$ cat config.mk
export PLATFORM = asap7
export DESIGN_NAME = mem_bus_arbiter
export DESIGN_NICKNAME = d
export VERILOG_FILES = /design/src/rtl/mem_bus_arbiter.sv
export SDC_FILE = /design/constraint.sdc
export NUM_CORES = 1
export LEC_CHECK = 0
export BUFFER_PORTS_ARGS = -buffer_cell BUFx2_ASAP7_75t_R
export CORE_ASPECT_RATIO = 1.5
export CORE_MARGIN = 1.2
export CORE_UTILIZATION = 25
export CORNER = WC
export CTS_CLUSTER_SIZE = 20
export DETAILED_ROUTE_END_ITERATION = 8
export PLACE_DENSITY_LB_ADDON = 0.3
export SLEW_MARGIN = 20
export SYNTH_ARGS = -nofsm -noshare
export SYNTH_HDL_FRONTEND = slang
export SYNTH_SLANG_ARGS = --single-unit
$ cat constraint.sdc
# times in ps, capacitances in fF
create_clock -name clk -period 421 [get_ports clk]
set_clock_uncertainty 15 [all_clocks]
set_input_delay 42.1 -clock clk [delete_from_list [all_inputs] [get_ports clk]]
set_output_delay 42.1 -clock clk [all_outputs]
set_load 0.5 [all_outputs]
$ cat src/rtl/mem_bus_arbiter.sv
// mem_bus_arbiter: shares one memory bus between fetch and load/store ports with in-order response routing
module mem_bus_arbiter #(
  parameter int MAX_OUTST    = 2,
  parameter int STARVE_LIMIT = 4
) (
  input  logic        clk,
  input  logic        reset,
  input  logic        inst_req,
  input  logic [31:0] inst_addr,
  output logic        inst_addr_ok,
  output logic        inst_data_ok,
  output logic [31:0] inst_rdata,
  input  logic        data_req,
  input  logic        data_wr,
  input  logic [1:0]  data_size,
  input  logic [31:0] data_addr,
  input  logic [31:0] data_wdata,
  output logic        data_addr_ok,
  output logic        data_data_ok,
  output logic [31:0] data_rdata,
  output logic        bus_req,
  output logic        bus_wr,
  output logic [1:0]  bus_size,
  output logic [31:0] bus_addr,
  output logic [31:0] bus_wdata,
  input  logic        bus_addr_ok,
  input  logic        bus_data_ok,
  input  logic [31:0] bus_rdata,
  output logic        proto_err
);
  localparam logic [1:0] IDLE  = 2'd0;
  localparam logic [1:0] GNT_I = 2'd1;
  localparam logic [1:0] GNT_D = 2'd2;
  localparam int PW = MAX_OUTST > 1 ? $clog2(MAX_OUTST) : 1;
  localparam int CW = $clog2(MAX_OUTST) + 1;
  localparam int SW = $clog2(STARVE_LIMIT + 1);
  logic [1:0]           state_q, state_d;
  logic [MAX_OUTST-1:0] own_q, own_d;
  logic [PW-1:0]        wr_ptr_q, wr_ptr_d, rd_ptr_q, rd_ptr_d;
  logic [CW-1:0]        count_q, count_d;
  logic [SW-1:0]        starve_q, starve_d;
  logic                 proto_err_q, proto_err_d;
  logic                 gnt_i, gnt_d, push, pop, head_d, room;
  assign gnt_i = state_q == GNT_I;
  assign gnt_d = state_q == GNT_D;
  assign push  = (gnt_i | gnt_d) & bus_addr_ok;
  assign pop   = bus_data_ok & (count_q != '0);
  assign head_d = own_q[rd_ptr_q];
  assign room  = count_q < CW'(MAX_OUTST);
  assign bus_req      = gnt_i | gnt_d;
  assign bus_wr       = gnt_d & data_wr;
  assign bus_size     = gnt_d ? data_size : gnt_i ? 2'd2 : 2'd0;
  assign bus_addr     = gnt_d ? data_addr : gnt_i ? inst_addr : 32'd0;
  assign bus_wdata    = gnt_d ? data_wdata : 32'd0;
  assign inst_addr_ok = gnt_i & bus_addr_ok;
  assign data_addr_ok = gnt_d & bus_addr_ok;
  assign inst_data_ok = pop & ~head_d;
  assign data_data_ok = pop & head_d;
  assign inst_rdata   = inst_data_ok ? bus_rdata : 32'd0;
  assign data_rdata   = data_data_ok ? bus_rdata : 32'd0;
  assign proto_err    = proto_err_q;
  always_comb begin
    state_d = state_q;
    if (state_q == IDLE)
      state_d = !room ? IDLE :
                (data_req && (!inst_req || starve_q < SW'(STARVE_LIMIT))) ? GNT_D :
                inst_req ? GNT_I : IDLE;
    else if (bus_addr_ok)
      state_d = IDLE;
    own_d = own_q;
    if (push) own_d[wr_ptr_q] = gnt_d;
    wr_ptr_d = !push ? wr_ptr_q : (wr_ptr_q == PW'(MAX_OUTST - 1)) ? '0 : wr_ptr_q + 1'b1;
    rd_ptr_d = !pop ? rd_ptr_q : (rd_ptr_q == PW'(MAX_OUTST - 1)) ? '0 : rd_ptr_q + 1'b1;
    count_d  = count_q + CW'(push) - CW'(pop);
    // data wins only count toward starvation while fetch is actually waiting
    starve_d = inst_addr_ok ? '0 :
               (data_addr_ok && inst_req && starve_q < SW'(STARVE_LIMIT)) ? starve_q + 1'b1 :
               starve_q;
    proto_err_d = proto_err_q | (bus_data_ok & (count_q == '0));
  end
  always_ff @(posedge clk or negedge reset) begin
    if (!reset) begin
      state_q     <= IDLE;
      own_q       <= '0;
      wr_ptr_q    <= '0;
      rd_ptr_q    <= '0;
      count_q     <= '0;
      starve_q    <= '0;
      proto_err_q <= 1'b0;
    end else begin
      state_q     <= state_d;
      own_q       <= own_d;
      wr_ptr_q    <= wr_ptr_d;
      rd_ptr_q    <= rd_ptr_d;
      count_q     <= count_d;
      starve_q    <= starve_d;
      proto_err_q <= proto_err_d;
    end
  end
endmodule

# Word level (Yosys, flattened, before mapping)
# Index checks and enable logic that the tools add are counted.
[word_totals]
elab_cells = 62
inputBits = 137
reg_bits = 12
[op_classes]
reduce_logical = 11
addsub = 5
mux = 21
n_eq_ne = 2
n_lt_le_gt_ge = 5
bitwise = 11
[ops]
columns = ["cell", "n"]
rows = [
  ["32-bit 2-to-1 mux", 5],
  ["2-bit 2-to-1 mux", 6],
  ["1-bit AND", 8],
  ["1-bit 2-to-1 mux", 6],
  ["3-bit 2-to-1 mux", 2],
  ["2-bit nonzero test", 3],
  ["1-bit logical AND", 4],
  ["2-bit zero test", 2],
  ["1-bit by 2-bit less-than comparator with 1-bit output (second input constant)", 2],
  ["3-bit by 1-bit adder with 3-bit output (second input constant)", 1],
  ["3-bit less-than comparator (second input constant)", 1],
  ["1-bit adder (second input constant)", 2],
  ["2-bit by 1-bit adder with 2-bit output", 1],
  ["2-bit bitwise mux", 1],
  ["2-bit by 1-bit equality test with 1-bit output (second input constant)", 1],
  ["2-bit equality test (second input constant)", 1],
  ["2-bit less-than comparator (second input constant)", 1],
  ["1-bit OR", 2],
  ["2-bit by 1-bit subtractor with 2-bit output", 1],
  ["1-bit demux with 1-bit select", 1],
  ["1-bit >= comparator (second input constant)", 1],
  ["1-bit zero test", 1],
  ["1-bit logical OR", 1],
  ["1-bit NOT", 1],
]

# Logic depth before layout (Yosys ltp)
# Gate-level depths: netlist (run 1).
[logic_depth]
depth_word = 6
ltp_mapped = 6

# Least setup slack after synthesis (run 1)
# OpenSTA, ideal clock, no wires.
[synth_path]
path_type = "reg2out"
start = "register count_q[1]"
end = "output port data_rdata[0]"
arrival_time_ps = 340.9
path_stages_with_launch = 6
path_buffers = 1
t_required_ps = 363.9
setup_slack_ps = 23.0
path_cell_list = "DFFASRHQNx1 -> INVx1 -> OA21x2 -> OA211x2 -> BUFx2 -> AND2x2"
[synth_via]
elab_chain_len = 4
[synth_rtl]
columns = ["item", "line", "text"]
rows = [
  ["start, declared", "40", "logic [CW-1:0] count_q, count_d;"],
  ["start signal, assigned", "95", "count_q <= count_d;"],
  ["2-bit nonzero test", "47", "assign pop = bus_data_ok & (count_q != '0);"],
  ["1-bit AND", "47", ""],
  ["1-bit AND", "58", "assign data_data_ok = pop & head_d;"],
  ["32-bit 2-to-1 mux", "60", "assign data_rdata = data_data_ok ? bus_rdata : 32'd0;"],
  ["end, declared", "20", "output logic [31:0] data_rdata,"],
]
# Every way passes these cells.

# Worst setup path in the final report (run 1)
[layout_path]
start = "register count_q[1]"
end = "output port data_rdata[4]"
# The elaborated chain is that of the path after synthesis.

==> impl_metrics.env, run 1 <==
export IMPL_synth_commonest_cells="AND3x1 (70), AND2x2 (38), AO22x1 (33)"
export IMPL_critPathKind="flip-flop to output pin"
export IMPL_finalPower_uw=396
export IMPL_floorplan_initialDensity_pct=25.6
export IMPL_violations="negative setup slack"
export IMPL_drive_gt1_share_pct=70.4
export IMPL_routed_wl_m4_um=213
export IMPL_diodes=0
export IMPL_setup_viol=61
export IMPL_maxCapViolations=0
export IMPL_root_buffer="BUFx4"
export IMPL_synth_adder_area_share_pct=0
export IMPL_async_flop_share_pct=100
export IMPL_grt_start_max_net_pins=43
export IMPL_port_buffers=273
export IMPL_m3RoutedLength_um=504
export IMPL_crit_arrival_ps=374
export IMPL_postSynthAreaPerCell_um2=0.110
export IMPL_grt_pass1_wl_um=1780
export IMPL_crit_required_ps=364
export IMPL_p_leak_uw=0.740
export IMPL_fp_coreArea_um2=99.1
export IMPL_cts_tree="built"
export IMPL_dr_pass1_iters=4
export IMPL_wirelength_m2_um=393
export IMPL_fp_dieH_um=14.7
export IMPL_die_w_um=10.6
export IMPL_wl_per_cell_um=2.05
export IMPL_synthFlopType="DFFASRHQNx1"
export IMPL_vdd_ir_drop_worst_mv=1.80
export IMPL_rsz0062_at_grt="yes"
export IMPL_synth_cell_types=27
export IMPL_dp_cells=584
export IMPL_synthCells=231
export IMPL_synth_top_area_share_pct=24.2
export IMPL_numCtsBuffers=3
export IMPL_clk_latency_ps=68
export IMPL_drt_total_wl_um=1240
export IMPL_p_per_area_nw_per_um2=7980
export IMPL_drv_slew=0
export IMPL_grt_pass1_vias=3532
export IMPL_cts_clk_slew_worst_paths_ps=23
export IMPL_top_layer="M5"
export IMPL_post_route_min_period_ps=431
export IMPL_die_area_um2=156
export IMPL_grt_overflow=0
export IMPL_fmax_mhz=2320
export IMPL_io_pins=274
export IMPL_cts_max_path_buffers=2
export IMPL_synth_top_area_cell="AND3x1"
export IMPL_areaGrowthSynthToFinish_pct=95.7
export IMPL_synth_xor_area_share_pct=2.53
export IMPL_rows=45
export IMPL_drc=0
export IMPL_cp_max_fo=8
export IMPL_synth_seq_cells=12
export IMPL_gp_congestion=0.600
export IMPL_tightest_slew_ps=99.2
export IMPL_drt_iter0_markers=122
export IMPL_viasPerCell=5.97
export IMPL_outcome="finished with violations"
export IMPL_synth_compound_area_share_pct=25.0
export IMPL_synth_most_common_cell="AND3x1"
export IMPL_synth_area_leaders="AND3x1 (24%), DFFASRHQNx1 (18%), AO22x1 (17%)"
export IMPL_synth_area_um2=25.3
export IMPL_hp_class="primary input to async pin"
export IMPL_synth_comb_area_leader="simple AND/OR/NAND/NOR gates"
export IMPL_clock_sink_count=12
export IMPL_startpoint_type="flip-flop"
export IMPL_htree_num_levels=1
export IMPL_fin_ws_ps=-9.98
export IMPL_finalHoldViolCount=0
export IMPL_grt_usage_pct=8.70
export IMPL_fin_crit_sh_pct=102
export IMPL_end_kind="output pin"
export IMPL_nets=653
export IMPL_num_vias=3603
export IMPL_synth_warnings=1
export IMPL_slew_headroom_pct=69.0
export IMPL_dp_hpwl_um=1010
export IMPL_synth_simple_gate_area_share_pct=42.8
export IMPL_seq_area_frac_synth_pct=18.0
export IMPL_finalNonFillerCells=604
export IMPL_ant_nets=0
==> final timing paths <==
kind	cells after the start	slack, ps	start	endpoint
hold reg to reg	1	67	proto_err	proto_err
max in group asynchronous	3	358	reset	count_q[1]
hold / removal	3	7	reset	starve_q[0]
min in group clk	3	9	bus_data_ok	proto_err
setup reg to reg	6	41	state_q[0]	state_q[0]
setup / recovery	5	-10	count_q[1]	data_rdata[4]
==> metrics by stage <==
stage	area (um2)	util, %	hold WS [ps]	setup WS (ps)	TNS (ps)
floorplan	25.8	-	-1.15	23.0	0
global placement	46.6	47.0	39.8	17.8	0
detailed placement	46.6	47.0	40.6	15.9	0
CTS	49.0	49.4	7.97	-8.67	-171
global route	49.6	50.1	7.91	-23.3	-1058
finish	49.6	50.1	6.88	-9.98	-313
==> flip-flops by register name, summed over array words and instances, names as in the netlist <==
| register | flops |
|---|---|
| rd_ptr_q | 1 |
| own_q | 2 |
| proto_err | 1 |
| state_q | 2 |
| count_q | 2 |
| starve_q | 3 |
| wr_ptr_q | 1 |
==> area by class of cell <==
| type | instances | area (um2) |
|---|---|---|
| clock buffer | 3 | 0.306 |
| fill | 576 | 49.5 |
| inverter | 11 | 0.539 |
| multi-input combinational | 183 | 18.7 |
| sequential | 12 | 4.55 |
| tap | 90 | 2.62 |
| tie | 12 | 0.525 |
| timing repair buffer | 293 | 22.4 |
==> metal layers <==
metal | vias up | global-route usage (%)
M5 | 0 | 3.83
M4 | 126 | 5.83
M6 | 0 | 0
M7 | - | 0
M2 | 1724 | 16.8
M1 | 1389 | -
M3 | 364 | 16.3
==> where the power goes <==
group	total (uW)	internal, uW	switching [uW]	leakage (uW)
logic	330	183	146	0.708
registers	48.5	39.4	9.06	0.0273
clock network	17.8	10.0	7.81	0.00495
total	396	233	163	0.740
==> worst max-delay path: stages (launching register included) <==
cell         delay [ps]
DFFASRHQNx1          93
INVx2                17
OA21x2               49
OA211x2              80
AND2x2               42
BUFx3                26
==> placed cells by master (no fill, tap or decap) <==
cell / synthesis / layout
TIEHIx1: 1 / 12
BUFx3: 2 / 43
INVx1: 10 / 7
AO22x1: 33 / 32
OAI21x1: 2 / 2
OAI22x1: 1 / 1
AND2x2: 38 / 36
BUFx5: 0 / 1
AOI21x1: 2 / 2
XOR2x2: 1 / 1
AND2x6: 0 / 2
AO21x1: 2 / 2
OR4x1: 1 / 1
AND2x4: 0 / 1
NOR2x1: 1 / 1
BUFx4: 0 / 3
AO32x1: 1 / 1
BUFx10: 0 / 1
NAND2x2: 0 / 1
BUFx2: 23 / 245
BUFx6f: 4 / 3
OR2x2: 3 / 3
DFFASRHQNx1: 12 / 12
AND5x1: 1 / 1
XNOR2x2: 3 / 3
NAND2x1: 7 / 6
AO22x2: 0 / 1
OA211x2: 3 / 7
OA21x2: 6 / 6
AND3x1: 70 / 70
INVx2: 1 / 4
OA22x2: 1 / 1
OR5x1: 1 / 1
OR3x1: 1 / 1
==> kinds of logic after synthesis <==
family / after synthesis
AOI/OAI and AO/OA: 51
xor gates and xnor gates: 4
buffers and inverters: 40
DFF: 12
other: 1
and+or+nand+nor: 123
==> what timing repair did <==
action / 4_1_cts / 5_1_grt
setup endpoints to repair: 134 / 132
setup buffers: 5 / 2
hold buffers: 4 / 0
cloned: 5 / 1
hold endpoints to repair: 13 / 0
pin swaps: 31 / 33
resized for setup: 48 / 18
No activity file was read; power rests on OpenSTA's default activity.
==> run 2, diff against run 1 <==
--- a/config.mk
+++ b/config.mk
@@ -12,6 +12,7 @@
 export CORNER = WC
 export CTS_CLUSTER_SIZE = 20
 export DETAILED_ROUTE_END_ITERATION = 8
+export HOLD_SLACK_MARGIN = 5.0
 export PLACE_DENSITY_LB_ADDON = 0.3
 export SLEW_MARGIN = 20
 export SYNTH_ARGS = -nofsm -noshare
==> constraint.sdc (replaced) <==
# times in ps, capacitances in fF
create_clock -name clk -period 429 [get_ports clk]
set_clock_uncertainty 15 [all_clocks]
set_input_delay 42.9 -clock clk [delete_from_list [all_inputs] [get_ports clk]]
set_output_delay 42.9 -clock clk [all_outputs]
set_load 0.5 [all_outputs]
==> run 2 against run 1 <==
Critical path depth rose by 1. Cell area rose by 3.0%. Sequential share of layout area fell by 0.27 points. Sequential power fell by 0.8%. Final cell count rose by 1.7%. Register-to-register slack got worse by 19 ps. Count of clock-buffer cells in the layout did not move. Critical path type unchanged. Non-clock buffer count rose by 10. Core utilization rose by 1.5 points. Largest power group unchanged. Worst hold slack improved by 0.61 ps. The run still ends with negative setup slack unresolved. Worst setup slack improved by 3.4 ps.
==> impl_metrics.env, run 2 (synthesized netlist as in run 1, its figures left out) <==
export IMPL_outcome="finished with violations"
export IMPL_violations="negative setup slack"
export IMPL_dp_hpwl_um=997
export IMPL_clk_latency_ps=68
export IMPL_floorplan_initialDensity_pct=25.6
export IMPL_vdd_ir_drop_worst_mv=2.54
export IMPL_routed_wl_m4_um=194
export IMPL_p_leak_uw=0.786
export IMPL_wl_per_cell_um=2.07
export IMPL_fmax_mhz=2300
export IMPL_drv_slew=0
export IMPL_slew_headroom_pct=71.5
export IMPL_areaGrowthSynthToFinish_pct=102
export IMPL_startpoint_type="flip-flop"
export IMPL_root_buffer="BUFx4"
export IMPL_num_vias=3638
export IMPL_grt_pass1_vias=3529
export IMPL_mostFrequentLayoutCell="BUFx2"
export IMPL_top_register="starve_q"
export IMPL_port_buffers=273
export IMPL_post_route_util_pct=51.6
export IMPL_reg2reg_setup_slack_ps=22
export IMPL_max_stage_delay_ps=90
export IMPL_ant_nets=0
export IMPL_viasPerCell=5.93
export IMPL_clock_sink_count=12
export IMPL_fp_coreArea_um2=99.1
export IMPL_cp_max_fo=8
export IMPL_fin_crit_sh_pct=102
export IMPL_drive_gt1_share_pct=70.8
export IMPL_critPathKind="flip-flop to output pin"
export IMPL_grt_pass1_wl_um=1790
export IMPL_cts_clk_slew_worst_paths_ps=23
export IMPL_crit_path_cell_trace="BUFx3 -> NAND2x2 -> BUFx3 -> OA211x2 -> AND2x2 -> BUFx3"
export IMPL_grt_overflow=0
export IMPL_maxCapViolations=0
export IMPL_mostFrequentLayoutCells="BUFx2 (223), AND3x1 (70), BUFx3 (69)"
export IMPL_cts_tree="built"
export IMPL_drt_iter0_markers=66
export IMPL_holdWs_ps=7.48
export IMPL_end_kind="output pin"
export IMPL_cts_max_path_buffers=2
export IMPL_drt_total_wl_um=1270
export IMPL_hp_class="primary input to async pin"
export IMPL_dr_pass1_iters=4
export IMPL_die_area_um2=156
export IMPL_numCtsBuffers=3
export IMPL_die_w_um=10.6
export IMPL_diodes=0
export IMPL_m3RoutedLength_um=516
export IMPL_gp_congestion=0.602
export IMPL_io_pins=274
export IMPL_cp_slowest_cell="DFFASRHQNx1"
export IMPL_crit_arrival_ps=378
export IMPL_fp_dieH_um=14.7
export IMPL_grt_usage_pct=8.75
export IMPL_crit_required_ps=371
export IMPL_setup_viol=32
export IMPL_rsz0062_at_grt="yes"
export IMPL_r2r_start="state_q[0]"
export IMPL_rr_endpoint="count_q[1]"
export IMPL_finalHoldViolCount=0
export IMPL_wirelength_m2_um=433
export IMPL_grt_start_max_net_pins=39
export IMPL_htree_num_levels=1
export IMPL_fin_ws_ps=-6.54
export IMPL_nets=663
export IMPL_rows=45
export IMPL_post_route_min_period_ps=436
export IMPL_cpMostUsedCell="BUFx3"
export IMPL_p_per_area_nw_per_um2=8150
export IMPL_r2r_cells=6
export IMPL_tightest_slew_ps=91.2
export IMPL_drc=0
export IMPL_largest_reg_flops=3
## run 2: changes by cell type in the layout (fill, tap and decap cells not counted), sizes merged
cell,before,now
BUF,296,306
## run 2: worst max path at each step
| stage | from | end | slack (ps) |
|---|---|---|---|
| final | rd_ptr_q | data_rdata[19] | -7 |
| after global routing | rd_ptr_q | data_rdata[13] | -20 |
| after CTS | rd_ptr_q | data_rdata[6] | -11 |
| after detailed placement | count_q[0] | data_rdata[26] | 20 |
| after global placement | count_q[0] | data_rdata[14] | 21 |
| after floorplan | count_q[1] | data_rdata[0] | 30 |
## run 2: stage by stage
step	setup WS, ps	TNS, ps	std cells	power (uW)	instance area [um2]
floorplan	30.2	0	242	230	25.8
CTS	-10.7	-191	605	390	49.3
finish	-6.54	-124	614	417	51.1
detailed placement	19.5	0	583	332	46.5
global route	-20.4	-1007	614	438	51.1
global placement	20.6	0	583	331	46.5
## run 2: critical path, delay by kind of cell, from the launching register on
family / cells / cell delay, ps
simple gates: 2 / 57
compound gates: 1 / 67
flops: 1 / 90
buf+inv: 3 / 94
## run 2: final cells by class
cell class	count	area, um2
inverter	11	0.539
tie	12	0.525
clock buffer	3	0.306
timing repair buffer	303	23.9
multi-input combinational	183	18.7
tap	90	2.62
fill	574	48.0
sequential	12	4.55
## run 2: where the power goes
group / internal [uW] / switching (uW) / leakage, uW
clock network: 9.82 / 7.69 / 0.00495
registers: 38.6 / 9.39 / 0.0273
logic: 200 / 150 / 0.753
total: 249 / 167 / 0.786
## run 2: what timing repair did
action,in CTS,in global routing
pin swaps,27,38
endpoints found under the hold margin,13,0
gates resized for setup,38,59
setup endpoints to repair,134,133
gates cloned,7,3
setup buffers,8,6
hold buffers,4,0
## run 2: per-layer routing
| metal | vias to the layer above | part of all wire [%] | global-route usage (%) |
|---|---|---|---|
| M5 | 0 | 9.9 | 3.93 |
| M2 | 1742 | 34 | 17.2 |
| M7 | - | 0 | 0 |
| M4 | 122 | 15 | 5.86 |
| M6 | 0 | 0 | 0 |
| M1 | 1409 | - | - |
| M3 | 365 | 41 | 16.2 |
